[src/rtl/sprite_bus_pkg.sv]
// sprite_bus_pkg: shared state encoding, defaults and sizing helper for the sprite bus
package sprite_bus_pkg;
  localparam int DEF_WIDTH = 16;
  localparam int DEF_CHANNELS = 4;
  typedef enum logic [1:0] {IDLE, DRIVE, SAMPLE, TURN} state_t;
  function automatic int clog2(input int v);
    int r;
    r = 0;
    for (int i = 0; i < 31; i++) if ((1 << i) < v) r = i + 1;
    return r;
  endfunction
endpackage

[src/rtl/sprite_bus_driver_arb_rr_arbiter.sv]
// rr_arbiter: picks the first requester at or above ptr, wrapping, as one-hot and index
module rr_arbiter
  import sprite_bus_pkg::*;
#(
  parameter int CHANNELS = DEF_CHANNELS,
  parameter int IW = clog2(CHANNELS)
) (
  input  logic [CHANNELS-1:0] req,
  input  logic [IW-1:0]       ptr,
  output logic [CHANNELS-1:0] onehot,
  output logic [IW-1:0]       idx,
  output logic                valid
);
  // scan offsets from the far end down so the nearest requester after ptr wins
  always_comb begin
    idx = '0;
    for (int k = CHANNELS - 1; k >= 0; k--)
      if (req[(int'(ptr) + k) % CHANNELS]) idx = IW'((int'(ptr) + k) % CHANNELS);
  end
  assign valid = |req;
  assign onehot = valid ? {{(CHANNELS-1){1'b0}}, 1'b1} << idx : '0;
endmodule

[src/rtl/sprite_bus_driver_arb.sv]
// sprite_bus_driver_arb: round-robin owner of the shared sprite data bus with turnaround gaps
module sprite_bus_driver_arb
  import sprite_bus_pkg::*;
#(
  parameter int WIDTH = DEF_WIDTH,
  parameter int CHANNELS = DEF_CHANNELS,
  parameter int HOLD_CYCLES = 2,
  parameter int TURNAROUND = 1
) (
  input  logic                      clk,
  input  logic                      reset_n,
  input  logic [CHANNELS-1:0]       req,
  input  logic [CHANNELS-1:0]       wr,
  input  logic [CHANNELS*WIDTH-1:0] wdata,
  output logic [CHANNELS-1:0]       ack,
  output logic [WIDTH-1:0]          rdata,
  output logic [CHANNELS-1:0]       grant,
  output logic                      bus_oe,
  output logic [WIDTH-1:0]          bus_dout,
  input  logic [WIDTH-1:0]          bus_din,
  output logic                      busy
);
  localparam int IW = clog2(CHANNELS);
  localparam int MAXC = HOLD_CYCLES > TURNAROUND ? HOLD_CYCLES : TURNAROUND;
  localparam int CW = clog2(MAXC + 1);
  state_t state;
  logic [1:0] rs;
  logic [CW-1:0] cnt;
  logic [IW-1:0] ptr, widx;
  logic [CHANNELS-1:0] wone;
  logic wvalid;
  rr_arbiter #(.CHANNELS(CHANNELS), .IW(IW)) u_arb (
    .req(req),
    .ptr(ptr),
    .onehot(wone),
    .idx(widx),
    .valid(wvalid)
  );
  assign busy = state != IDLE;
  // release of reset is retimed here; arbitration waits until rs[1] is set
  always_ff @(posedge clk or negedge reset_n)
    if (!reset_n) rs <= '0;
    else rs <= {rs[0], 1'b1};
  // bus ownership FSM; the owner's wr and wdata are frozen into state and bus_dout at grant
  always_ff @(posedge clk or negedge reset_n)
    if (!reset_n) begin
      state <= IDLE;
      cnt <= '0;
      ptr <= '0;
      grant <= '0;
      ack <= '0;
      bus_oe <= 1'b0;
      bus_dout <= '0;
      rdata <= '0;
    end else begin
      case (state)
        IDLE:
          if (rs[1] && wvalid) begin
            grant <= wone;
            ptr <= (widx == IW'(CHANNELS - 1)) ? '0 : widx + 1'b1;
            cnt <= CW'(HOLD_CYCLES - 1);
            ack <= (HOLD_CYCLES == 1) ? wone : '0;
            if (wr[widx]) begin
              state <= DRIVE;
              bus_oe <= 1'b1;
              bus_dout <= wdata[widx*WIDTH +: WIDTH];
            end else begin
              state <= SAMPLE;
              if (HOLD_CYCLES == 1) rdata <= bus_din;
            end
          end
        DRIVE, SAMPLE:
          if (cnt == '0) begin
            grant <= '0;
            ack <= '0;
            bus_oe <= 1'b0;
            bus_dout <= '0;
            state <= (state == DRIVE && TURNAROUND > 0) ? TURN : IDLE;
            cnt <= CW'(TURNAROUND > 0 ? TURNAROUND - 1 : 0);
          end else begin
            cnt <= cnt - 1'b1;
            ack <= (cnt == CW'(1)) ? grant : '0;
            if (state == SAMPLE && cnt == CW'(1)) rdata <= bus_din;
          end
        TURN:
          if (cnt == '0) state <= IDLE;
          else cnt <= cnt - 1'b1;
        default: state <= IDLE;
      endcase
    end
endmodule

[config.mk]
export PLATFORM = asap7
export DESIGN_NAME = sprite_bus_driver_arb
export DESIGN_NICKNAME = d
export VERILOG_FILES = /design/src/rtl/sprite_bus_pkg.sv /design/src/rtl/sprite_bus_driver_arb_rr_arbiter.sv /design/src/rtl/sprite_bus_driver_arb.sv
export SDC_FILE = /design/constraint.sdc
export NUM_CORES = 1
export LEC_CHECK = 0
export BUFFER_PORTS_ARGS = -buffer_cell BUFx4_ASAP7_75t_R
export CORE_UTILIZATION = 34
export CORNER = TC
export DETAILED_ROUTE_END_ITERATION = 10
export PLACE_DENSITY_LB_ADDON = 0.3
export SYNTH_ARGS = -nofsm -noshare
export SYNTH_HDL_FRONTEND = slang
export SYNTH_SLANG_ARGS = --single-unit
export TNS_END_PERCENT = 1
[constraint.sdc]
# times in ps, capacitances in fF
create_clock -name clk -period 710 [get_ports clk]
set_clock_uncertainty 10 [all_clocks]
set_input_delay 35.5 -clock clk [delete_from_list [all_inputs] [get_ports clk]]
set_output_delay 35.5 -clock clk [all_outputs]
set_load 1 [all_outputs]
== Word-level counts from Yosys, hierarchy flattened ==
Index checks and enable logic that the tools add are counted.

* Flip-flop bits (word level): 49
* Bits of input ports: 90
* Output and inout port bits: 42
* Word-level logic and storage cells: 97

* Add/sub/neg operators: 5
* Magnitude comparators: 5
* Equality and inequality tests: 10
* Shift-type cells: 2
* Multiplexer cells: 44
* Bitwise operators: 4
* Reduce and logical (&&, ||, !) cells: 18

{| class="wikitable"
|+ Operators with widths
! cell !! count
|-
| $shiftx A64 B7 Y16 || 1
|-
| $mux W16 || 3
|-
| $pmux W16 S2 || 1
|-
| $mux W2 || 13
|-
| $mux W4 || 6
|-
| $pmux W4 S2 || 2
|-
| $lt A3 B4 Y1 const B || 3
|-
| $pmux W2 S3 || 2
|-
| $mux W1 || 11
|-
| $bmux W1 S2 || 5
|-
| $ne A2 B2 Y1 const B || 5
|-
| $reduce_and A3 Y1 || 3
|-
| $reduce_or A2 Y1 || 4
|-
| $eq A2 B2 Y1 const B || 3
|-
| $lt A2 B3 Y1 const B || 2
|-
| $reduce_and A2 Y1 || 3
|-
| $add A2 B1 Y2 const B || 2
|-
| $add A2 B2 Y2 const B || 2
|-
| $eq A2 B1 Y1 const B || 2
|-
| $logic_not A2 Y1 || 2
|-
| $reduce_and A4 Y1 || 1
|-
| $reduce_bool A2 Y1 || 2
|-
| $reduce_or A4 Y1 || 1
|-
| $shl A1 B2 Y4 const A || 1
|-
| other kinds (5) || 8
|}

== Longest topological paths before layout ==
Gate-level depths: netlist of run 1.

* Depth after elaboration: 15
* Depth in mapped cells: 10
* Depth with buffers taken out: 6

== Cells and area by module ==
From an unflattened synthesis of run 1, not the netlist that was laid out.

* Cell total of the unflattened synthesis: 360
* Area total of the unflattened synthesis: 45.912 um2

{| class="wikitable"
|+ By module, submodules not included
! module !! instances !! cells an instance !! area an instance (um2) !! sequential area each (um2)
|-
| sprite_bus_driver_arb || 1 || 331 || 42.880 || 18.575
|-
| rr_arbiter || 1 || 29 || 3.033 || 0.000
|}

== Worst setup path before layout of run 1 ==
No wires, ideal clock.

* Path kind: register to register
* Start point: register ptr[1]
* End point: register bus_dout[13]
* Setup time: 21.3 ps
* Data arrival time: 301.9 ps
* Data required time: 678.7 ps
* Path slack: 376.8 ps
* Cell stages (with the launch flop): 10
* Buffers on the path: 3
* Period minus slack after synthesis: 333.2 ps
* Cells stage by stage: DFFASRHQNx1 -> BUFx6f -> AND2x2 -> AO21x1 -> AOI221x1 -> AO21x1 -> BUFx3 -> BUFx3 -> AND4x1 -> AO221x1

* Cells in the longest elaborated chain, start to end: 12
* Elaborated cells on any way between the ends: 26
* Those cells by class: 3 x add/sub; 1 x eq/ne; 1 x shift; 20 x mux; 1 x reduce/logical

{| class="wikitable"
|+ RTL lines
! what !! RTL line !! source
|-
| from (decl) || sprite_bus_driver_arb.sv:29 || <nowiki>logic [IW-1:0] ptr, widx;</nowiki>
|-
| from (signal assigned) || sprite_bus_driver_arb.sv:60 || <nowiki>ptr <= (widx == IW'(CHANNELS - 1)) ? '0 : widx + 1'b1;</nowiki>
|-
| $add A2 B2 Y2 || sprite_bus_driver_arb_rr_arbiter.sv:18 || <nowiki>if (req[(int'(ptr) + k) % CHANNELS]) idx = IW'((int'(ptr) + k) % CHANNELS);</nowiki>
|-
| $bmux W1 S2 || sprite_bus_driver_arb_rr_arbiter.sv:18 ||
|-
| $mux W1 (implied by the code) (2 in a row) || sprite_bus_driver_arb_rr_arbiter.sv:18 ||
|-
| $mux W2 (3 in a row) || sprite_bus_driver_arb_rr_arbiter.sv:18 ||
|-
| $mux W2 * || sprite_bus_driver_arb_rr_arbiter.sv:18 ||
|-
| $shiftx A64 B7 Y16 or $bmux W1 S2 (tied branches) || sprite_bus_driver_arb.sv:66, sprite_bus_driver_arb.sv:63 ||
|-
| $mux W16 or $mux W1 (tied branches) || sprite_bus_driver_arb.sv:63 || <nowiki>if (wr[widx]) begin</nowiki>
|-
| $mux W16 or $ne A2 B2 Y1 (tied branches) || - ||
|-
| $pmux W16 S2 or $reduce_and A4 Y1 (tied branches) || - ||
|-
| to (signal assigned) || sprite_bus_driver_arb.sv:66 || <nowiki>bus_dout <= wdata[widx*WIDTH +: WIDTH];</nowiki>
|-
| to (decl) || sprite_bus_driver_arb.sv:19 || <nowiki>output logic [WIDTH-1:0] bus_dout,</nowiki>
|}

Every way passes the cells marked *; elsewhere a longest branch is shown, timed or not. The select of a mux whose other input is x is not followed.
A chain may end at the register's enable or synchronous reset.

== Final worst setup path of run 1 ==
* Start point: register ptr[1]
* End point: register bus_dout[14]

Same word-level chain as after synthesis.

==> results of run 1 <==
per-layer routing:
metal,part of all wire,GRT usage
M3,0.45,0.139
M2,0.36,0.163
M7,0,0
M5,0.033,0.0215
M6,0,0
M4,0.15,0.0468
cells in the final DEF, fill, tap and decap left out, types with 2 or more instances in the layout:
master	synthesis	routed
AND4x1	12	12
OR3x1	3	3
DFFASRHQNx1	49	49
AOI211x1	2	2
AND2x2	9	9
AOI221x1	2	2
BUFx3	6	2
OAI22x1	4	4
AOI21x1	3	3
BUFx4	0	136
INVx1	56	56
AO32x1	9	9
TIEHIx1	1	50
OR4x1	19	19
AND3x1	70	70
NOR2x1	3	3
AO31x2	2	2
AO21x1	14	14
OA21x2	20	20
BUFx2	21	18
AO221x1	14	14
NAND2x1	19	19
state kept, by name, summed over array words and instances (netlist names):
name and flops:
ack 4, bus_dout 16, bus_oe 1, cnt 2
grant 4, ptr 2, rdata 16, rs 2
state 2
final cells by class:
type                    instances  area share
clock buffers                   7      0.0120
clock inverters                 1     0.00116
inverters                      57      0.0398
multi-input cells             210       0.343
flip-flops and latches         49       0.295
well taps                      84      0.0389
tie cells                      50      0.0347
repair buffers                150       0.235
repair_timing:
| action | CTS | global route |
|---|---|---|
| setup buffers | 0 | 0 |
| gates resized for setup | 0 | 0 |
| hold endpoints to repair | 65 | 0 |
| hold buffers | 17 | 0 |
kinds of logic (layout without fill, tap and decap cells):
family                 after synthesis  count (layout)  share of synthesized area
AO/OA/AOI/OAI                       72              72                      0.198
XOR/XNOR                             2               2                    0.00714
other                                1              50                   0.000973
buffers and inverters               85             215                      0.105
flip-flops                          49              49                      0.413
AND/OR/NAND/NOR                    136             136                      0.276
metrics by stage:
step / std cells / cell area [µm²] / util / total power [µW] / hold WS, ps
2_1_floorplan: 394 / 47.1 / - / 349 / 4.34
3_3_place_gp: 583 / 60.9 / 0.469 / 414 / 37.7
3_5_place_dp: 583 / 60.9 / 0.469 / 418 / 38.0
4_1_cts: 608 / 63.0 / 0.485 / 464 / 3.57
5_1_grt: 608 / 63.0 / 0.485 / 482 / 3.77
6_report: 608 / 63.0 / 0.485 / 461 / 0.851
worst paths after layout:
check | from | cells after the start | slack (ps) | to
min in group clk | bus_din[7] | 3 | 11 | rdata[7]
worst min-delay path | reset_n | 2 | 0.9 | rdata[2]
max in group asynchronous | reset_n | 2 | 656 | bus_dout[1]
worst max register to register | ptr[1] | 6 | 175 | bus_dout[14]
worst min register to register | rs[0] | 1 | 37 | rs[1]
worst max-delay path | ptr[1] | 6 | 175 | bus_dout[14]
where the power goes:
group	internal, µW	switching [µW]	leakage, µW	total [µW]
combinational	145	131	0.0379	277
sequential	116	23.9	0.00818	140
clock	19.5	25.3	0.000981	44.7
total	280	181	0.0470	461
Yosys cell counts (6+ instances only):
cell / number
AO221x1: 14
NAND2x1: 19
BUFx2: 21
AND2x2: 9
AND4x1: 12
AO21x1: 14
OA21x2: 20
DFFASRHQNx1: 49
INVx1: 56
AND3x1: 70
BUFx3: 6
AO32x1: 9
OR4x1: 19
==> summary.md, run 1 <==
| Metric | Value |
|---|---|
| Max incr delay on CP | `121 ps` |
| Vias in the first global route | `3661` |
| Synth Area per Inst | `0.130 µm²` |
| Status | `completed` |
| Setup crit end kind | `register` |
| Data required, critical path | `753 ps` |
| Clk buf depth | `2` |
| Pre-CTS setup slack | `184 ps` |
| Yosys cell types | `28` |
| Vias/cell | `6.48` |
| Sequential Area | `18.6 µm²` |
| CP Buf/Inv Count | `1` |
| Post-synth ARST share | `1.00` |
| Antenna-violating nets left | `0` |
| Relative slew slack | `0.280` |
| DRC viols | `0` |
| WL M2 | `404 µm` |
| Critical path class | `register to register` |
| Clock-pin slew on the worst setup and hold paths | `27 ps` |
| Initial core utilization | `0.346` |
| Share of post-route cells with drive strength above 1 | `0.368` |
| Leak | `0.0470 µW` |
| Placement row count | `42` |
| Top delay family on crit path | `compound AO/OA/AOI/OAI gates` |
| Max_cap viols | `0` |
| DP Wirelength | `848 µm` |
| Register area share after synthesis | `0.413` |
| CP Launch Type | `register` |
| Multi-input gate area | `21.6 µm²` |
| Critical-path top delay cell | `AO221x1` |
| Largest net degree at the start of global routing | `50` |
| WL M3 | `507 µm` |
| RSZ-0062 raised after global routing | `no` |
| Post-synth top area share | `0.413` |
| PortBufs | `131` |
| Max H-tree Level | `2` |
| Worst slew pin tran | `230 ps` |
| CTS sink cnt | `49` |
| Root buf cell | `BUFx4` |
| I/O pins | `132` |
| Final period util | `0.754` |
| Yosys warns | `1` |
| CTS tree | `done` |
| Top post-synthesis cells by area | `DFFASRHQNx1 41%, AND3x1 14%, INVx1 5.4%` |
| Worst-path fanout max | `35` |
| Fill count | `692` |
| Area of the mapped netlist | `45.0 µm²` |
| DR iter-0 viols | `66` |
| Final number of hold-violating endpoints | `0` |
| Setup violators final | `0` |
| Post-route setup slack | `175 ps` |
| Final WL | `1120 µm` |
| Hold Crit Class | `input port to async pin` |
| Maximum vdd drop | `0.00248 V` |
| NumNets Final | `613` |
| Critical-path cell list | `INVx2, AO21x1, AO221x1, AO21x1, AOI211x1, AO221x1` |
| Worst-skew pair later-pin latency | `58 ps` |
| Post-layout min period | `535 ps` |
| Number of diodes | `0` |
| Area leader, netlist | `DFFASRHQNx1` |
| GPL Wtd Cong | `0.547` |
| Max frequency | `1870 MHz` |
| Pre-Repair DR Iteration Count | `4` |
| P per Cell Area | `7320 mW/mm²` |
| WL/cell | `1.84 µm` |
| Synth Instances | `345` |
| Placeable Area | `130 µm²` |
| All-Layer GR Usage | `0.0749` |
| Top FF cell, synth | `DFFASRHQNx1` |
| Critical path arrival | `578 ps` |
| First-pass GRT wire length | `1780 µm` |
| Die area | `182 µm²` |
| Total CTS buffers | `5` |
| Die X | `13.5 µm` |
| Routed wl M4 | `169 µm` |
| Final slew viol count | `0` |
| Area grow syn2layout | `40.1%` |
| GRT overflow | `0` |
| Die Y | `13.5 µm` |
| #FFs+latches synth | `49` |
| Vias after detailed routing | `3940` |
| Setup TNS | `0 ps` |
Note: power is estimated with default switching activity, not from simulation.
==> run 2: changes to the inputs <==
clock period = 460 ps   (was 710 ps; I/O delays follow)
==> run 2 against run 1 <==
  * Total power increased by 57%
  * Sequential power increased by 54%
  * Worst hold slack improved by 14 ps
  * Largest cell class unchanged
  * Largest power group unchanged
==> summary.md, run 2 (synthesis gave the netlist of run 1 again) <==
| Metric | Value |
|---|---|
| Status | `completed` |
| DRC viols | `0 (unchanged)` |
| CP Launch Type | `register` |
| CTS sink cnt | `49 (unchanged)` |
| Setup violators final | `0 (unchanged)` |
| Placed insts | `588 (+0.86%)` |
| Final period util | `0.823 (+0.0699)` |
| Worst r2r src | `state[0]` |
| NumNets Final | `635 (+3.6%)` |
| Max H-tree Level | `2 (unchanged)` |
| Total CTS buffers | `5 (unchanged)` |
| Die Y | `13.5 µm (unchanged)` |
| WL M2 | `427 µm (+5.7%)` |
| DP Wirelength | `846 µm (-0.32%)` |
| Pre-Repair DR Iteration Count | `3 (-1)` |
| Die X | `13.5 µm (unchanged)` |
| Number of diodes | `0 (unchanged)` |
| Post-layout min period | `379 ps (-156 ps)` |
| Vias after detailed routing | `4024 (+2.1%)` |
| Critical path class | `register to register` |
| Largest net degree at the start of global routing | `50 (unchanged)` |
| Vias in the first global route | `3713 (+1.4%)` |
| Clock-pin slew on the worst setup and hold paths | `28 ps (about the same)` |
| Routed wl M4 | `146 µm (-14%)` |
| Placeable Area | `130 µm² (unchanged)` |
| Commonest non-fill, non-tap cell in the layout | `BUFx4` |
| Root buf cell | `BUFx4` |
| Final number of hold-violating endpoints | `0 (unchanged)` |
| Hold Crit Class | `input port to register` |
| CTS tree | `done` |
| Hold path startpoint | `bus_din[7]` |
| Max frequency | `2640 MHz (+41%)` |
| GRT overflow | `0 (unchanged)` |
| Share of post-route cells with drive strength above 1 | `0.394 (+0.0255)` |
| # resized after CTS | `0 (unchanged)` |
| Area grow syn2layout | `44.0%` |
| WL/cell | `1.77 µm (-3.6%)` |
| Clk buf depth | `2 (unchanged)` |
| Worst slew pin tran | `215 ps (-15.1 ps)` |
| I/O pins | `132 (unchanged)` |
| Final slew viol count | `0 (unchanged)` |
| Vias/cell | `6.39 (-1.4%)` |
| Maximum vdd drop | `0.00280 V (+13%)` |
| DR iter-0 viols | `65 (-1.5%)` |
| Setup TNS | `0 ps (unchanged)` |
| Leak | `0.0489 µW (+4.0%)` |
| All-Layer GR Usage | `0.0749 (about the same)` |
| Relative slew slack | `0.327 (+0.0472)` |
| Data required, critical path | `502 ps (-251 ps)` |
| Top delay family on crit path | `simple AND/OR/NAND/NOR gates` |
| RSZ-0062 raised after global routing | `no` |
| Final WL | `1120 µm (about the same)` |
| PortBufs | `131 (unchanged)` |
| M4 Use GR | `0.0446 (-0.00221)` |
| Max incr delay on CP | `82 ps (-39 ps)` |
| First-pass GRT wire length | `1780 µm (+0.34%)` |
| Critical-path top delay cell | `DFFASRHQNx1` |
| Initial core utilization | `0.346 (unchanged)` |
| Critical path arrival | `421 ps (-157 ps)` |
| Biggest regs | `bus_dout x16, rdata x16` |
| Setup crit end kind | `register` |
| P per Cell Area | `11200 mW/mm² (+53%)` |
| Fill count | `715 (+3.3%)` |
| Placement row count | `42 (unchanged)` |
| GR peak layer | `M2` |
| Critical-path cell list | `AND2x2, AND3x1, NOR2x1, AO32x1, AO21x1` |
| M3 GRT Util | `0.141 (+0.00221)` |
| Final cell count without fillers | `630 (+3.6%)` |
| Max_cap viols | `0 (unchanged)` |
| Most frequent cells in the layout | `136 x BUFx4, 70 x AND3x1, 56 x INVx1` |
| WL M3 | `511 µm (+0.79%)` |
| Antenna-violating nets left | `0 (unchanged)` |
| Die area | `182 µm² (unchanged)` |
| GPL Wtd Cong | `0.547 (about the same)` |
| M2 GRT Util | `0.164 (+0.000746)` |
| Critical Path Source | `state[0]` |
| Worst-skew pair later-pin latency | `58 ps (about the same)` |
| CP Buf/Inv Count | `0 (-1)` |
| Worst-path fanout max | `21 (-40%)` |
-- run 2: changes by cell type in the layout (fill, tap and decap cells not counted), sizes merged --
cell,delta
BUF,+22
-- run 2: final timing paths --
check	end	slack, ps	cells after the start
max in group asynchronous	bus_dout[1]	366	3
min reg2reg	rs[1]	36	1
min	rdata[7]	15	4
min in group asynchronous	rdata[1]	29	3
max reg2reg	bus_dout[1]	81	5
max	bus_dout[1]	81	5
-- run 2: what timing repair did --
item,in CTS,in global routing
hold endpoints to repair,65,0
endpoints found under the setup margin,0,0
setup buffers,0,0
hold buffers,34,0
-- run 2: layout make-up --
class / instances / area [µm²] / share of cell area
clock inverters: 1 / 0.117 / 0.00180
clock buffers: 7 / 0.787 / 0.0122
flip-flops and latches: 49 / 18.6 / 0.287
tie cells: 50 / 2.19 / 0.0338
repair buffers: 172 / 16.5 / 0.254
well taps: 84 / 2.45 / 0.0379
inverters: 57 / 2.51 / 0.0388
multi-input cells: 210 / 21.6 / 0.334
-- run 2: per-stage QoR --
stage | power [µW] | setup slack, ps | cell area [µm²] | hold WS [ps] | util
4_1_cts | 727 | 83.4 | 64.7 | 12.6 | 0.498
2_1_floorplan | 539 | 127 | 47.1 | -8.16 | -
3_5_place_dp | 649 | 90.1 | 61.3 | 37.4 | 0.472
3_3_place_gp | 644 | 97.7 | 61.3 | 37.2 | 0.472
5_1_grt | 754 | 66.4 | 64.7 | 11.6 | 0.498
6_report | 724 | 81.2 | 64.7 | 14.6 | 0.498
-- run 2: power by group --
group | switching [µW] | leakage, µW | internal (µW)
Combinational | 206 | 0.0396 | 229
Sequential | 36.4 | 0.00818 | 179
Clock | 41.2 | 0.00113 | 32.6
-- run 2: layer usage --
| layer | vias to the layer above | part of all wire |
|---|---|---|
| M7 | - | 0 |
| M6 | 0 | 0 |
| M5 | 0 | 0.029 |
| M4 | 49 | 0.13 |
| M3 | 267 | 0.46 |
| M2 | 2142 | 0.38 |
| M1 | 1566 | - |
-- run 2: worst reg2reg max path, stage delays in order (launching register included) --
cell	delay, ps
DFFASRHQNx1	82
AND2x2	59
AND3x1	69
NOR2x1	75
AO32x1	56
AO21x1	23
==> run 3: changes to the inputs <==
ABC_AREA = 1   (was unset)
clock period = 365 ps   (was 460 ps; I/O delays follow)
==> run 3 against run 2 <==
  * The flow now finishes with violations (setup timing)
  * Sequential share of layout area decreased by 3.6 points
  * Utilization increased by 1.7 points
  * Sequential cell count unchanged
  * Wire length increased by 12%
  * Critical path type unchanged
  * Largest power group unchanged
  * Global-route usage increased by 0.44 points
  * Clock-buffer cell count decreased by 2
  * Critical path depth increased by 9
  * Die area increased by 9.5%
  * Area after synthesis increased by 11%
  * Total power increased by 110%
  * Non-clock buffer count increased by 30
  * Worst hold slack got worse by 9.5 ps
==> summary.md, run 3 <==
| Metric | Value |
|---|---|
| Status | `finished, violations left` |
| Violated checks | `setup timing` |
| Setup crit end kind | `register` |
| Critical path class | `register to register` |
| Critical path arrival | `421 ps (about the same)` |
| Total CTS buffers | `5 (unchanged)` |
| WL M2 | `449 µm (+5.2%)` |
| Final WL | `1250 µm (+12%)` |
| Initial core utilization | `0.348 (+0.00156)` |
| Top post-synthesis cells by area | `DFFASRHQNx1 37%, NAND2x1 15%, OAI21x1 8.2%` |
| DRC viols | `0 (unchanged)` |
| DR iter-0 viols | `83 (+28%)` |
| Post-synth top area share | `0.372 (-0.0416)` |
| Logic gate share of total power | `0.761 (+0.160)` |
| Design area | `74.0 µm² (+14%)` |
| Placed cell areas | `69.6 µm² (+13%)` |
| Number of diodes | `0 (unchanged)` |
| Die X | `14.1 µm (+4.6%)` |
| Most instantiated cells after synthesis | `88 x NAND2x1, 58 x INVx1, 49 x DFFASRHQNx1, 44 x AO21x1, 38 x NOR2x1` |
| Largest net degree at the start of global routing | `50 (unchanged)` |
| Most common cell on crit path | `NAND2x1` |
| GPL Wtd Cong | `0.545 (-0.38%)` |
| Maximum vdd drop | `0.00557 V (+99%)` |
| Yosys warns | `1 (unchanged)` |
| Routed wl M4 | `155 µm (+6.2%)` |
| Synth Area per Inst | `0.123 µm² (-5.5%)` |
| Sw Ratio | `0.484 (+0.0926)` |
| Clk buf depth | `2 (unchanged)` |
| Most frequent cells in the layout | `136 x BUFx4, 89 x NAND2x1, 57 x INVx1` |
| Clock share of power | `0.057 (-0.045)` |
| Critical-path top delay cell | `DFFASRHQNx1` |
| CP Launch Type | `register` |
| Pre-Repair DR Iteration Count | `4 (+1)` |
| Vias after detailed routing | `4256 (+5.8%)` |
| Final cell count without fillers | `737 (+17%)` |
| PortBufs | `131 (unchanged)` |
| Vias/cell | `5.77 (-9.6%)` |
| Max H-tree Level | `2 (unchanged)` |
| RSZ-0062 raised after global routing | `yes` |
| Pint | `796 µW (+81%)` |
| Top delay family on crit path | `simple AND/OR/NAND/NOR gates` |
| Relative slew slack | `0.319 (-0.00785)` |
| Seq pwr share | `0.181 (-0.116)` |
| Final number of hold-violating endpoints | `0 (unchanged)` |
| Hold Crit Class | `input port to register` |
| Placement row count | `44 (+4.8%)` |
| Worst slew pin tran | `218 ps (+2.51 ps)` |
| Placeable Area | `144 µm² (+11%)` |
| Synth Instances | `406 (+18%)` |
| Area of the mapped netlist | `50.0 µm² (+11%)` |
| Top FF cell, synth | `DFFASRHQNx1` |
| P per Cell Area | `20800 mW/mm² (+86%)` |
| Antenna-violating nets left | `0 (unchanged)` |
| Worst-skew pair later-pin latency | `61 ps (+3 ps)` |
| Share of post-route cells with drive strength above 1 | `0.385 (-0.00856)` |
| Data required, critical path | `402 ps (-100 ps)` |
| Commonest non-fill, non-tap cell in the layout | `BUFx4` |
| NumNets Final | `738 (+16%)` |
| Setup violators final | `18 (+18)` |
| Die Y | `14.1 µm (+4.6%)` |
| WL M3 | `575 µm (+13%)` |
| Vias in the first global route | `4262 (+15%)` |
| Post-layout min period | `383 ps (+4.49 ps)` |
| Leak | `0.0571 µW (+17%)` |
| Yosys cell types | `28 (unchanged)` |
| Post-route setup slack | `-18.3 ps (-99.5 ps)` |
| Max frequency | `2610 MHz (-1.2%)` |
| Critical-path cell list | `BUFx6f, INVx3, NAND2x1, AOI21x1, NOR2x2, INVx2, AOI21x1, NAND2x1, BUFx3, AND3x1, OAI21x1, AOI21x1, NAND2x1, NAND2x1` |
| Max incr delay on CP | `71 ps (-12 ps)` |
| Area grow syn2layout | `48.1%` |
| Final period util | `1.05 (+0.227)` |
| I/O pins | `132 (unchanged)` |
| Most common cell in the netlist | `NAND2x1` |
| Biggest regs | `bus_dout x16, rdata x16` |
| GRT overflow | `0 (unchanged)` |
| CTS tree | `done` |
| Register area share after synthesis | `0.372 (-0.0416)` |
| Final slew viol count | `0 (unchanged)` |
| CP Buf/Inv Count | `4 (+4)` |
| Clock-pin slew on the worst setup and hold paths | `31 ps (+3 ps)` |
| First-pass GRT wire length | `2010 µm (+13%)` |
| CTS sink cnt | `49 (unchanged)` |
| Area leader, netlist | `DFFASRHQNx1` |
| Root buf cell | `BUFx4` |
| #FFs+latches synth | `49 (unchanged)` |
| DP Wirelength | `998 µm (+18%)` |
| Post-synth ARST share | `1.00 (unchanged)` |
| Die area | `199 µm² (+9.5%)` |
| Sw Pwr | `746 µW (+160%)` |
| Placed insts | `687 (+17%)` |
| Max_cap viols | `0 (unchanged)` |
| Worst-path fanout max | `10 (-52%)` |
| WHS | `5.09 ps (-9.50 ps)` |
| WL/cell | `1.70 µm (-4.1%)` |
| All-Layer GR Usage | `0.0794 (+0.00444)` |
run 3: cell types whose count changed after synthesis, moves of 18 or more:
cell	delta
AO21x1	+30
OR4x1	-19
OA21x2	-18
AND3x1	-60
NOR2x1	+35
NAND2x1	+69
OAI21x1	+35
run 3: per-layer routing:
metal	global-route usage	vias to the layer above
M1	-	1710
M2	0.172	2193
M3	0.153	270
M4	0.0340	81
M5	0.0310	2
M6	0	0
M7	0	-
run 3: path summary, 6_finish.rpt:
check                            from            to  slack (ps)  cells past startpoint
setup reg to reg               ptr[0]   bus_dout[3]         -18                     14
max in group asynchronous     reset_n  bus_dout[12]         276                      3
min in group asynchronous     reset_n      state[0]          23                      3
hold / removal             bus_din[6]      rdata[6]           5                      4
setup / recovery               ptr[0]   bus_dout[3]         -18                     14
hold reg to reg                 rs[0]         rs[1]          33                      1
run 3: kinds of logic (layout without fill, tap and decap cells):
logic type,after synthesis,after routing,synth area share
compound gates,107,107,0.224
buf+inv,80,273,0.0893
flops,49,49,0.372
other cells,1,50,0.000875
simple gates,168,169,0.310
xor+xnor,1,1,0.00350
run 3: worst register-to-register path: stages (launching register included):
cell and delay, ps:
DFFASRHQNx1 71, BUFx6f 28, INVx3 13, NAND2x1 16
AOI21x1 23, NOR2x2 20, INVx2 13, AOI21x1 19
NAND2x1 33, BUFx3 35, AND3x1 35, OAI21x1 13
AOI21x1 16, NAND2x1 14, NAND2x1 12
run 3: cell type report:
type                       count  area [µm²]
clock inverter                 3       0.510
clock buffer                   5       0.510
sequential                    49        18.6
multi-input combinational    277        27.2
tap                           88        2.57
timing repair buffer         202        19.6
tie                           50        2.19
inverter                      63        2.86
fill                         808        69.7
run 3: power by group through the flow:
stage,Clock [µW],Combinational [µW],Sequential [µW]
global placement,0,1120,287
floorplan,0,830,283
detailed placement,0,1130,288
global route,95.3,1240,284
finish,88.2,1170,280
CTS,90.9,1180,281
run 3: what timing repair did:
item                                   in CTS  in global routing
setup buffers                               5                  0
hold buffers                               34                  0
pin swaps                                  10                  0
endpoints found under the hold margin      65                  0
resized for setup                           5                  0
cloned                                      3                  0
setup endpoints to repair                  19                 19
run 3: through the flow:
stage	TNS (ps)	worst slack, ps	utilization	total power (µW)
finish	-263	-18.3	0.515	1540
global route	-542	-32.8	0.515	1620
CTS	-240	-16.7	0.515	1550
detailed placement	-374	-24.3	0.484	1420
global placement	-289	-18.8	0.484	1410
floorplan	-380	-25.9	-	1110
